### src/rtl/adat_frame_parser.sv
// ADAT frame parser: slices the decoded ADAT bit stream into 24-bit channel
// samples and user bits, tracking frame sync and lock.
module adat_frame_parser #(
   parameter int LOCK_FRAMES = 2,
   parameter int BIT_TIMEOUT = 64
) (
   input  logic        clk_i,
   input  logic        reset_i,
   input  logic        bit_i,
   input  logic        bit_valid_i,
   output logic [23:0] sample_o,
   output logic [2:0]  sample_ch_o,
   output logic        sample_valid_o,
   output logic [3:0]  user_o,
   output logic        frame_start_o,
   output logic        locked_o,
   output logic        sync_err_o
);
   localparam logic [2:0] LF = 3'(LOCK_FRAMES);
   localparam logic [7:0] TO = 8'(BIT_TIMEOUT);

   typedef enum logic [2:0] {SEARCH, USER, USER_SEP, DATA, SYNC, SYNC_END} state_t;
   state_t state_q, state_d;

   logic [3:0]  zcnt, cnt, user_sr;
   logic [2:0]  nib, slot, ch, clean;
   logic [7:0]  idle;
   logic [23:0] data_sr;
   logic        err, hit, clean_end, timeout;

   always_comb begin
      state_d   = state_q;
      err       = 1'b0;
      hit       = 1'b0;
      clean_end = 1'b0;
      // Fires once, on the idle cycle that brings the counter to saturation.
      timeout   = !bit_valid_i && (idle == TO - 8'd1);
      if (bit_valid_i) begin
         case (state_q)
            SEARCH:   if (bit_i && zcnt >= 4'd10) begin
                         hit     = 1'b1;
                         state_d = USER;
                      end
            USER:     if (cnt == 4'd3) state_d = USER_SEP;
            USER_SEP: if (bit_i) state_d = DATA; else err = 1'b1;
            DATA:     if (nib == 3'd4) begin
                         if (!bit_i) err = 1'b1;
                         else if (slot == 3'd5 && ch == 3'd7) state_d = SYNC;
                      end
            SYNC:     if (bit_i) err = 1'b1;
                      else if (cnt == 4'd9) state_d = SYNC_END;
            SYNC_END: if (bit_i) begin
                         clean_end = 1'b1;
                         state_d   = USER;
                      end else err = 1'b1;
            default:  state_d = SEARCH;
         endcase
      end
      if (err || timeout) state_d = SEARCH;
   end

   always_ff @(posedge clk_i) begin
      if (reset_i) begin
         state_q        <= SEARCH;
         zcnt           <= '0;
         cnt            <= '0;
         user_sr        <= '0;
         nib            <= '0;
         slot           <= '0;
         ch             <= '0;
         clean          <= '0;
         idle           <= '0;
         data_sr        <= '0;
         sample_o       <= '0;
         sample_ch_o    <= '0;
         sample_valid_o <= 1'b0;
         user_o         <= '0;
         frame_start_o  <= 1'b0;
         locked_o       <= 1'b0;
         sync_err_o     <= 1'b0;
      end else begin
         state_q        <= state_d;
         sample_valid_o <= 1'b0;
         frame_start_o  <= 1'b0;
         sync_err_o     <= 1'b0;
         if (bit_valid_i) idle <= '0;
         else if (idle != TO) idle <= idle + 8'd1;
         if (timeout) begin
            locked_o <= 1'b0;
            clean    <= '0;
            zcnt     <= '0;
         end
         if (bit_valid_i) begin
            case (state_q)
               SEARCH: begin
                  if (bit_i) zcnt <= '0;
                  else if (zcnt != 4'd15) zcnt <= zcnt + 4'd1;
                  if (hit) begin
                     frame_start_o <= 1'b1;
                     clean         <= '0;
                     cnt           <= '0;
                  end
               end
               USER: begin
                  user_sr <= {user_sr[2:0], bit_i};
                  cnt     <= cnt + 4'd1;
               end
               USER_SEP: if (bit_i) begin
                  user_o <= user_sr;
                  nib    <= '0;
                  slot   <= '0;
                  ch     <= '0;
               end
               DATA: begin
                  if (nib != 3'd4) begin
                     data_sr <= {data_sr[22:0], bit_i};
                     nib     <= nib + 3'd1;
                  end else begin
                     nib <= '0;
                     if (slot == 3'd5) begin
                        slot <= '0;
                        ch   <= ch + 3'd1;
                        cnt  <= '0;
                        if (locked_o && bit_i) begin
                           sample_o       <= data_sr;
                           sample_ch_o    <= ch;
                           sample_valid_o <= 1'b1;
                        end
                     end else slot <= slot + 3'd1;
                  end
               end
               SYNC: cnt <= cnt + 4'd1;
               SYNC_END: if (clean_end) begin
                  frame_start_o <= 1'b1;
                  cnt           <= '0;
                  if (clean != LF) clean <= clean + 3'd1;
                  if (clean >= LF - 3'd1) locked_o <= 1'b1;
               end
               default: ;
            endcase
            // A '0' that breaks framing may itself be the first sync zero.
            if (err) begin
               sync_err_o <= 1'b1;
               locked_o   <= 1'b0;
               clean      <= '0;
               zcnt       <= bit_i ? 4'd0 : 4'd1;
            end
         end
      end
   end
endmodule

### config.mk
export PLATFORM = asap7
export DESIGN_NAME = adat_frame_parser
export DESIGN_NICKNAME = d
export VERILOG_FILES = /design/src/rtl/adat_frame_parser.sv
export SDC_FILE = /design/constraint.sdc
export NUM_CORES = 1
export LEC_CHECK = 0
export CAP_MARGIN = 10
export CORE_MARGIN = 0.5
export CORE_UTILIZATION = 53
export CORNER = WC
export DETAILED_ROUTE_END_ITERATION = 7
export DONT_BUFFER_PORTS = 1
export PLACE_DENSITY = 0.73
export SKIP_CTS_REPAIR_TIMING = 1
export SLEW_MARGIN = 10
export SYNTH_ARGS = -nofsm -noshare
export SYNTH_HDL_FRONTEND = slang
export SYNTH_SLANG_ARGS = --single-unit
### constraint.sdc
# times in ps, capacitances in fF
create_clock -name clk_i -period 425 [get_ports clk_i]
set_clock_uncertainty 20 [all_clocks]
set_input_delay 85 -clock clk_i [delete_from_list [all_inputs] [get_ports clk_i]]
set_output_delay 85 -clock clk_i [all_outputs]
set_load 0.5 [all_outputs]
==> summary.md, run 1 <==
| Metric | Value |
|---|---|
| Peak VDD IR | 1.95 mV |
| Slowest CP cell | OR4x2 |
| Clock Latency Late Sink | 98 ps |
| Total track usage | 8.52% |
| Slew margin rel. | 64.2% |
| Wire per inst | 1.67 um |
| Period utilization | 103% |
| Avg Inst Size Synth | 0.121 um^2 |
| PortBufs | 0 |
| GRT overflow | 0 |
| Final setup fails | 27 |
| FMAX | 2.28 GHz |
| DRT antenna net count | 0 |
| Max cap viols | 0 |
| Compound-cell area share of the yosys netlist | 21.7% |
| Grt M3 use | 16.3% |
| Fillcell total | 629 |
| Startpoint types | flip-flop |
| Iter 0 DRT Violations | 124 |
| CP top delay family | simple AND/OR/NAND/NOR gates |
| Number of cells after detailed placement | 607 |
| Most common cell after layout, fill and taps aside | DFFHQNx1 |
| Mapped cell area | 69.1 um^2 |
| Layout area overhead | 4.98% |
| Pre-CTS WS | -9.76 ps |
| Die width | 12.4 um |
| Number of rows in the core area | 42 |
| Cell mode on critical path | NAND2x1 |
| CP Buf/Inv Count | 1 |
| Required time worst endpoint | 481 ps |
| Seq/Total Area, Yosys | 39.7% |
| Design area | 72.5 um^2 |
| Die Ht | 12.4 um |
| Grt peak-use layer | M2 |
| XOR/XNOR share of the synthesized area | 1.16% |
| TritonRoute pass-1 iters | 2 |
| Longest Clk Path Bufs | 2 |
| Largest family of logic cells by synthesized area | compound AO/OA/AOI/OAI gates |
| Root Driver | BUFx4 |
| Total Wirelength | 1.06 mm |
| Cell accounting for the most synthesized area | DFFHQNx1 |
| Fraction of the mapped netlist area in simple logic gates | 21.3% |
| Fin nets | 551 |
| Status | finished with violations |
| Initial core utilization | 53.7% |
| YS warnings | 1 |
| Hold Path Class | in -> reg |
| Die ar. | 154 um^2 |
| Largest net degree at the start of global routing | 69 |
| Vias in the first global route | 3911 |
| Synthesized flop and latch total | 94 |
| Largest cells by area after synthesis | DFFHQNx1 (40%), OA211x2 (11%), NAND2x1 (9.0%) |
| Final Hold Viols | 0 |
| RePlAce Congestion | 0.541 |
| DRC errors left | 0 |
| H-Tree Depth | 3 |
| P per Cell Area | 4880 nW/um^2 |
| Clock sink count | 94 |
| Kind of critical path | reg -> reg |
| CP max stage delay | 96 ps |
| Core Region | 129 um^2 |
| Synth Net Count | 576 |
| Pins over their slew limit | 0 |
| HPWL Detailed | 715 um |
| RSZ-0062 raised after global routing | yes |
| Area after DPL | 68.1 um^2 |
| Post-Synthesis Cells | 572 |
| Post-synth top area share | 39.7% |
| Vias post-DR | 4373 |
| Final setup margin | -14.5 ps |
| Adder-cell share of the synthesized area | 0% |
| Failing checks | negative setup slack |
| GR Util M4 | 2.71% |
| Highest-count cells in the layout ignoring fill and taps | DFFHQNx1 (94), INVx1 (84), NAND2x1 (66) |
| Distinct cell type count after synthesis | 32 |
| Io pins | 39 |
| LEAKAGE | 1.05 uW |
| DR vias/cell | 6.88 |
| Ratio of cells with drive above 1 in the final layout | 37.9% |
| GR Util M2 | 20.0% |
| Slew at the pin with the worst max-slew slack | 115 ps |
| Arrival @ worst endpoint | 496 ps |
| CTS tree | built |
| Max FO, Critical Path | 11 |
| Finished Layout Cells | 636 |
| CP endpoint kind | flip-flop |
| Clock transition at the registers of the reported paths | 43 ps |
| Util after Layout | 56.4% |
| Tmin final | 439 ps |
| TritonCTS Buffers | 9 |
| Worst-path cell chain | NAND2x1, OR5x1, OR4x2, BUFx4f, NAND2x1, OA211x2 |
| # diodes | 0 |
| First-pass GRT wire length | 1.70 mm |
==> layout make-up <==
class	count	area, um^2	share of cell area (%)
Sequential cell	94	27.4	37.8
Timing Repair Buffer	57	5.07	6.99
Multi-Input combinational cell	296	31.1	42.9
Inverter	89	3.99	5.51
Tap cell	84	2.45	3.38
Clock buffer	13	1.75	2.41
Clock inverter	3	0.758	1.05
==> synthesized netlist by cell type <==
cell / instances
AOI21x1: 9
OR3x1: 13
AND4x1: 10
OAI21x1: 8
NOR3x1: 1
NOR2x1: 8
OA211x2: 65
AND5x1: 2
XOR2x2: 5
INVx2: 2
BUFx2: 72
AO22x1: 1
AO221x1: 2
AO21x1: 10
AOI221x1: 1
OA31x2: 1
BUFx4f: 2
OR5x1: 3
OA21x2: 22
OA22x2: 1
BUFx3: 17
OAI22x1: 2
DFFHQNx1: 94
AOI211x1: 5
BUFx6f: 2
INVx1: 87
AND2x2: 19
AND3x1: 22
OR4x1: 8
OR2x2: 6
AO32x1: 1
NAND2x1: 71
==> report_power, final <==
group / switching, uW / internal, uW
Clock: 72.2 / 65.5
Combinational: 6.26 / 3.67
Sequential: 0.434 / 205
==> worst min-delay path, delay by kind of cell <==
family | cells | cell delay, ps
AOI/OAI and AO/OA | 3 | 64
==> metrics by stage <==
step / hold WS, ps / setup TNS, ps / total power [uW]
global route: 0.535 / -614 / 364
finish: 8.39 / -274 / 354
detailed placement: 58.4 / -123 / 223
global placement: 59.1 / -4.28 / 223
floorplan: 69.4 / -935 / 224
CTS: -56.6 / -333 / 355
==> flip-flops by register name, indices dropped and copies added (netlist names), 3 cells and up <==
register     cells
nib              3
sample_ch_o      3
ch               3
state_q          3
slot             3
user_o           4
cnt              4
idle             8
user_sr          4
sample_o        24
clean            3
data_sr         24
zcnt             4
==> path summary, 6_finish.rpt <==
check	from	to	slack, ps	depth (start not counted)
min	bit_i	zcnt[0]	8	3
min reg2reg	slot[2]	slot[2]	78	1
max reg2reg	nib[1]	sample_o[1]	-14	6
max	nib[1]	sample_o[1]	-14	6
==> per-layer routing <==
| metal | wire, um | share of wire, % | vias to the layer above |
|---|---|---|---|
| M4 | 82 | 7.7 | 31 |
| M6 | 0 | 0 | 0 |
| M5 | 26 | 2.4 | 0 |
| M7 | 0 | 0 | - |
| M3 | 511 | 48 | 221 |
| M1 | - | - | 1785 |
| M2 | 441 | 42 | 2336 |
==> kinds of logic after synthesis <==
logic type | Yosys count
AOI/OAI and AO/OA | 128
DFF | 94
xor gates and xnor gates | 5
and+or+nand+nor | 163
buffers and inverters | 182
No activity file was read; power rests on OpenSTA's default activity.
==> run 2: changes to the inputs <==
--- a/config.mk
+++ b/config.mk
@@ -5,7 +5,6 @@
 export SDC_FILE = /design/constraint.sdc
 export NUM_CORES = 1
 export LEC_CHECK = 0
-export CAP_MARGIN = 10
 export CORE_MARGIN = 0.5
 export CORE_UTILIZATION = 53
 export CORNER = WC
@@ -13,6 +12,7 @@
 export DONT_BUFFER_PORTS = 1
 export PLACE_DENSITY = 0.73
 export SKIP_CTS_REPAIR_TIMING = 1
+export SKIP_LAST_GASP = 1
 export SLEW_MARGIN = 10
 export SYNTH_ARGS = -nofsm -noshare
 export SYNTH_HDL_FRONTEND = slang
==> run 2 against run 1 <==
Against the previous run: the flow still finishes with violations (negative setup slack); fmax is 0.17% lower; final area down 0.18%; final cell count stayed put.
==> summary.md, run 2 (synthesized netlist as in run 1, its figures left out) <==
| Metric | Value |
|---|---|
| Status | finished with violations |
| Failing checks | negative setup slack |
| H-Tree Depth | 3 |
| Hold Path Class | in -> reg |
| First-pass GRT wire length | 1.70 mm |
| Top Registers | data_sr x24, sample_o x24, idle x8 |
| Clock sink count | 94 |
| Longest Clk Path Bufs | 2 |
| Final setup fails | 28 |
| Highest-count cells in the layout ignoring fill and taps | DFFHQNx1 (94), INVx1 (85), NAND2x1 (66) |
| PortBufs | 0 |
| Max FO, Critical Path | 11 |
| Startpoint types | flip-flop |
| Vias in the first global route | 3911 |
| Most common cell after layout, fill and taps aside | DFFHQNx1 |
| Slew margin rel. | 64.4% |
| Required time worst endpoint | 481 ps |
| CP endpoint kind | flip-flop |
| Wire per inst | 1.66 um |
| RePlAce Congestion | 0.541 |
| Max cap viols | 0 |
| WL M4 | 84 um |
| Fin nets | 551 |
| DRT antenna net count | 0 |
| M2 WL | 436 um |
| TritonRoute pass-1 iters | 3 |
| Die Ht | 12.4 um |
| Total track usage | 8.52% |
| Fillcell total | 631 |
| GRT overflow | 0 |
| Clock Latency Late Sink | 98 ps |
| Pwr Total | 354 uW |
| Total Wirelength | 1.06 mm |
| Number of rows in the core area | 42 |
| Die width | 12.4 um |
| # diodes | 0 |
| Io pins | 39 |
| CTS tree | built |
| Largest net degree at the start of global routing | 69 |
| FMAX | 2.27 GHz |
| P per Cell Area | 4900 nW/um^2 |
| Vias post-DR | 4373 |
| DRC errors left | 0 |
| Root Driver | BUFx4 |
| HPWL Detailed | 715 um |
| TritonCTS Buffers | 9 |
| Layout area overhead | 4.79% |
| Clock transition at the registers of the reported paths | 43 ps |
| Tmin final | 440 ps |
| Initial core utilization | 53.7% |
| Ratio of cells with drive above 1 in the final layout | 37.5% |
| Arrival @ worst endpoint | 497 ps |
| Kind of critical path | reg -> reg |
| Final Hold Viols | 0 |
| Die ar. | 154 um^2 |
| LEAKAGE | 1.05 uW |
| DR vias/cell | 6.88 |
| RSZ-0062 raised after global routing | yes |
| Core Region | 129 um^2 |
| Final setup margin | -15.2 ps |
| Util after Layout | 56.3% |
| Routed wl M3 | 510 um |
| Period utilization | 104% |
| Iter 0 DRT Violations | 117 |
| Peak VDD IR | 1.95 mV |
| Slew at the pin with the worst max-slew slack | 114 ps |
| Pins over their slew limit | 0 |
[run 2: final timing paths]
kind	start	endpoint	slack [ps]	cells after the start
worst max-delay path	slot[1]	sample_o[1]	-15	6
worst min-delay path	bit_i	zcnt[0]	9	3
worst max register to register	slot[1]	sample_o[1]	-15	6
worst min register to register	slot[2]	slot[2]	77	1
[run 2: layout make-up]
cell class | count | area [um^2] | area share, %
clock buffers | 13 | 1.75 | 2.42
well taps | 84 | 2.45 | 3.38
clock inverters | 3 | 0.758 | 1.05
multi-input cells | 296 | 31.1 | 42.9
repair buffers | 57 | 5.00 | 6.91
inverters | 89 | 3.95 | 5.46
flip-flops and latches | 94 | 27.4 | 37.9
[run 2: worst max-delay path: stages (launching register included)]
cell and delay, ps:
DFFHQNx1 88, INVx1 20, OR5x1 82, OR4x2 96, BUFx4f 51, NAND2x1 20
OA211x2 40
[run 2: routing by layer]
metal	global-route usage [%]	share of wire, %
M5	2.79	2.3
M3	16.3	48
M7	0	0
M6	0	0
M4	2.71	8.0
M2	20.0	41
[run 2: where the power goes]
| part | leakage, uW | total, uW | switching [uW] | internal (uW) |
|---|---|---|---|---|
| clock | 0.0377 | 138 | 72.5 | 65.5 |
| sequential | 0.236 | 206 | 0.436 | 205 |
| combinational | 0.772 | 10.7 | 6.24 | 3.67 |
[run 2: per-stage QoR]
stage	cells	hold WS [ps]	instance area [um^2]	TNS (ps)	worst slack [ps]
2_1_floorplan	572	69.4	70.4	-935	-41.0
3_3_place_gp	607	59.1	68.1	-4.28	-3.03
3_5_place_dp	607	58.4	68.1	-123	-9.76
4_1_cts	623	-56.6	70.6	-333	-15.9
5_1_grt	636	0.535	72.4	-634	-24.6
6_report	636	8.56	72.4	-294	-15.2
==> run 3: changes to the inputs <==
--- a/config.mk
+++ b/config.mk
@@ -5,12 +5,14 @@
 export SDC_FILE = /design/constraint.sdc
 export NUM_CORES = 1
 export LEC_CHECK = 0
+export ABC_AREA = 1
 export CORE_MARGIN = 0.5
 export CORE_UTILIZATION = 53
 export CORNER = WC
 export DETAILED_ROUTE_END_ITERATION = 7
 export DONT_BUFFER_PORTS = 1
 export PLACE_DENSITY = 0.73
+export SETUP_SLACK_MARGIN = 15.0
 export SKIP_CTS_REPAIR_TIMING = 1
 export SKIP_LAST_GASP = 1
 export SLEW_MARGIN = 10
==> run 3 against run 2 <==
Against the previous run: the flow now finishes without violations; sequential share of layout area shrank 2.1 points; clock-buffer cell count shrank 1; final cell count grew 7.7%; power shrank 5.2%; sequential power is essentially flat; global-route usage grew 0.13 points; setup slack gained 30 ps.
==> summary.md, run 3 <==
| Metric | Value |
|---|---|
| Status | finished clean |
| Synth Net Count | 600 |
| Mapped cell area | 74.4 um^2 |
| Fillcell total | 684 |
| Die ar. | 165 um^2 |
| Total Wirelength | 1.10 mm |
| LEAKAGE | 1.01 uW |
| Slew at the pin with the worst max-slew slack | 146 ps |
| P per Cell Area | 4380 nW/um^2 |
| Tmin final | 410 ps |
| Synth Flop Type | DFFHQNx1 |
| Top Registers | data_sr x24, sample_o x24, idle x8 |
| CP endpoint kind | flip-flop |
| Longest Clk Path Bufs | 2 |
| CTS tree | built |
| # diodes | 0 |
| Arrival @ worst endpoint | 481 ps |
| Clock transition at the registers of the reported paths | 41 ps |
| Clock sink count | 94 |
| RePlAce Congestion | 0.542 |
| Finished Layout Cells | 685 |
| Cell accounting for the most synthesized area | DFFHQNx1 |
| Vias in the first global route | 4175 |
| Hold Path Class | in -> reg |
| Vias post-DR | 4354 |
| Highest-count cells in the layout ignoring fill and taps | NAND2x1 (112), INVx1 (93), DFFHQNx1 (93) |
| Clock Latency Late Sink | 96 ps |
| DRC errors left | 0 |
| DRT antenna net count | 0 |
| Core Region | 137 um^2 |
| Number of cells after detailed placement | 649 |
| Io pins | 39 |
| Post-synth top area share | 36.8% |
| HPWL Detailed | 777 um |
| Period utilization | 96.5% |
| Largest cells by area after synthesis | DFFHQNx1 (37%), NAND2x1 (14%), AOI21x1 (7.7%) |
| Final setup fails | 0 |
| Die width | 12.8 um |
| Required time worst endpoint | 496 ps |
| List of most frequent post-synthesis cells | NAND2x1 (117), INVx1 (97), DFFHQNx1 (94) |
| Total track usage | 8.65% |
| Synthesized flop and latch total | 94 |
| P_sw | 78.6 uW |
| Logic pwr share | 4.4% |
| H-Tree Depth | 3 |
| Die Ht | 12.8 um |
| Iter 0 DRT Violations | 78 |
| Slew margin rel. | 54.2% |
| Avg Inst Size Synth | 0.125 um^2 |
| Asr flop ratio synth | 0% |
| Reg power frac | 61.2% |
| TritonRoute pass-1 iters | 2 |
| DR vias/cell | 6.36 |
| Max FO, Critical Path | 21 |
| YS warnings | 1 |
| Post-Synthesis Cells | 596 |
| RSZ-0062 raised after global routing | yes |
| GRT overflow | 0 |
| Fin nets | 598 |
| Final Hold Viols | 0 |
| Number of rows in the core area | 43 |
| Max cap viols | 0 |
| Kind of critical path | reg -> reg |
| FMAX | 2.44 GHz |
| Largest net degree at the start of global routing | 41 |
| TritonCTS Buffers | 9 |
| PortBufs | 0 |
| Distinct cell type count after synthesis | 34 |
| Wire per inst | 1.60 um |
| Switch share | 23.4% |
| First-pass GRT wire length | 1.86 mm |
| Root Driver | BUFx4 |
| Startpoint types | flip-flop |
| Initial core utilization | 54.4% |
| Layout area overhead | 3.08% |
| Most frequent cell after synthesis | NAND2x1 |
| Ratio of cells with drive above 1 in the final layout | 26.0% |
| Util after Layout | 56.1% |
| Most common cell after layout, fill and taps aside | NAND2x1 |
| Pins over their slew limit | 0 |
| Seq/Total Area, Yosys | 36.8% |
| Total negative slack | 0 ps |
| Peak VDD IR | 1.99 mV |
| Int Power | 256 uW |
| Clock power share | 34.4% |
-- run 3: changes by cell type after synthesis, sizes merged, moves of 10 or more --
cell and change:
NAND2 +50, AOI21 +40, BUF -39, OA211 -33
NOR2 +25, INV +13, OAI21 +11, OR3 -10
-- run 3: final cells by class --
class / count / area [um^2] / area share [%]
multi-input combinational: 346 / 36.7 / 47.9
sequential: 94 / 27.4 / 35.8
clock inverter: 4 / 0.350 / 0.456
inverter: 102 / 4.71 / 6.14
timing repair buffer: 41 / 3.69 / 4.81
clock buffer: 12 / 1.31 / 1.71
tap: 86 / 2.51 / 3.27
-- run 3: layer usage --
layer | global-route usage, % | vias to the layer above | wire length [um]
M3 | 17.4 | 152 | 555
M7 | 0 | - | 0
M4 | 2.14 | 36 | 62
M2 | 19.3 | 2318 | 444
M1 | - | 1848 | -
M5 | 3.41 | 0 | 35
M6 | 0 | 0 | 0
-- run 3: critical path: stages, from the launching register on --
cell	delay, ps
DFFHQNx1	86
BUFx6f	41
INVx8	15
NOR2x2	17
NAND2x2	38
NOR2x2	33
NAND2x2	29
BUFx6f	45
NAND2x1	18
OA211x2	54
-- run 3: cell families (layout without fill, tap and decap cells) --
group                  Yosys count  after routing  share of synthesized area, %
AND/OR/NAND/NOR                203            203                          25.9
flip-flops                      94             94                          36.8
AO/OA/AOI/OAI                  139            139                          21.6
XOR/XNOR                         4              4                         0.862
buffers and inverters          156            159                          14.9
-- run 3: stage by stage --
stage	hold WS, ps	setup WS (ps)	power [uW]	instance area [um^2]
3_3_place_gp	59.1	4.14	226	72.6
6_report	10.6	15.0	336	76.7
5_1_grt	5.54	6.24	345	76.7
3_5_place_dp	59.1	-6.96	226	72.6
4_1_cts	-53.5	-14.8	334	74.2
2_1_floorplan	63.4	-7.26	228	74.7
-- run 3: power by group through the flow --
stage | logic [uW] | clock network, uW | registers [uW]
after CTS | 10.9 | 118 | 206
after global placement | 10.9 | 0 | 215
after floorplan | 13.6 | 0 | 215
final | 14.7 | 116 | 206
after detailed placement | 10.9 | 0 | 215
after global routing | 15.5 | 123 | 206
-- run 3: final timing paths --
path,startpoint,end,slack (ps),depth (start not counted)
setup / recovery,state_q[2],data_sr[12],15,9
hold / removal,reset_i,cnt[1],11,2
setup reg to reg,state_q[2],data_sr[12],15,9
hold reg to reg,data_sr[0],data_sr[0],67,1
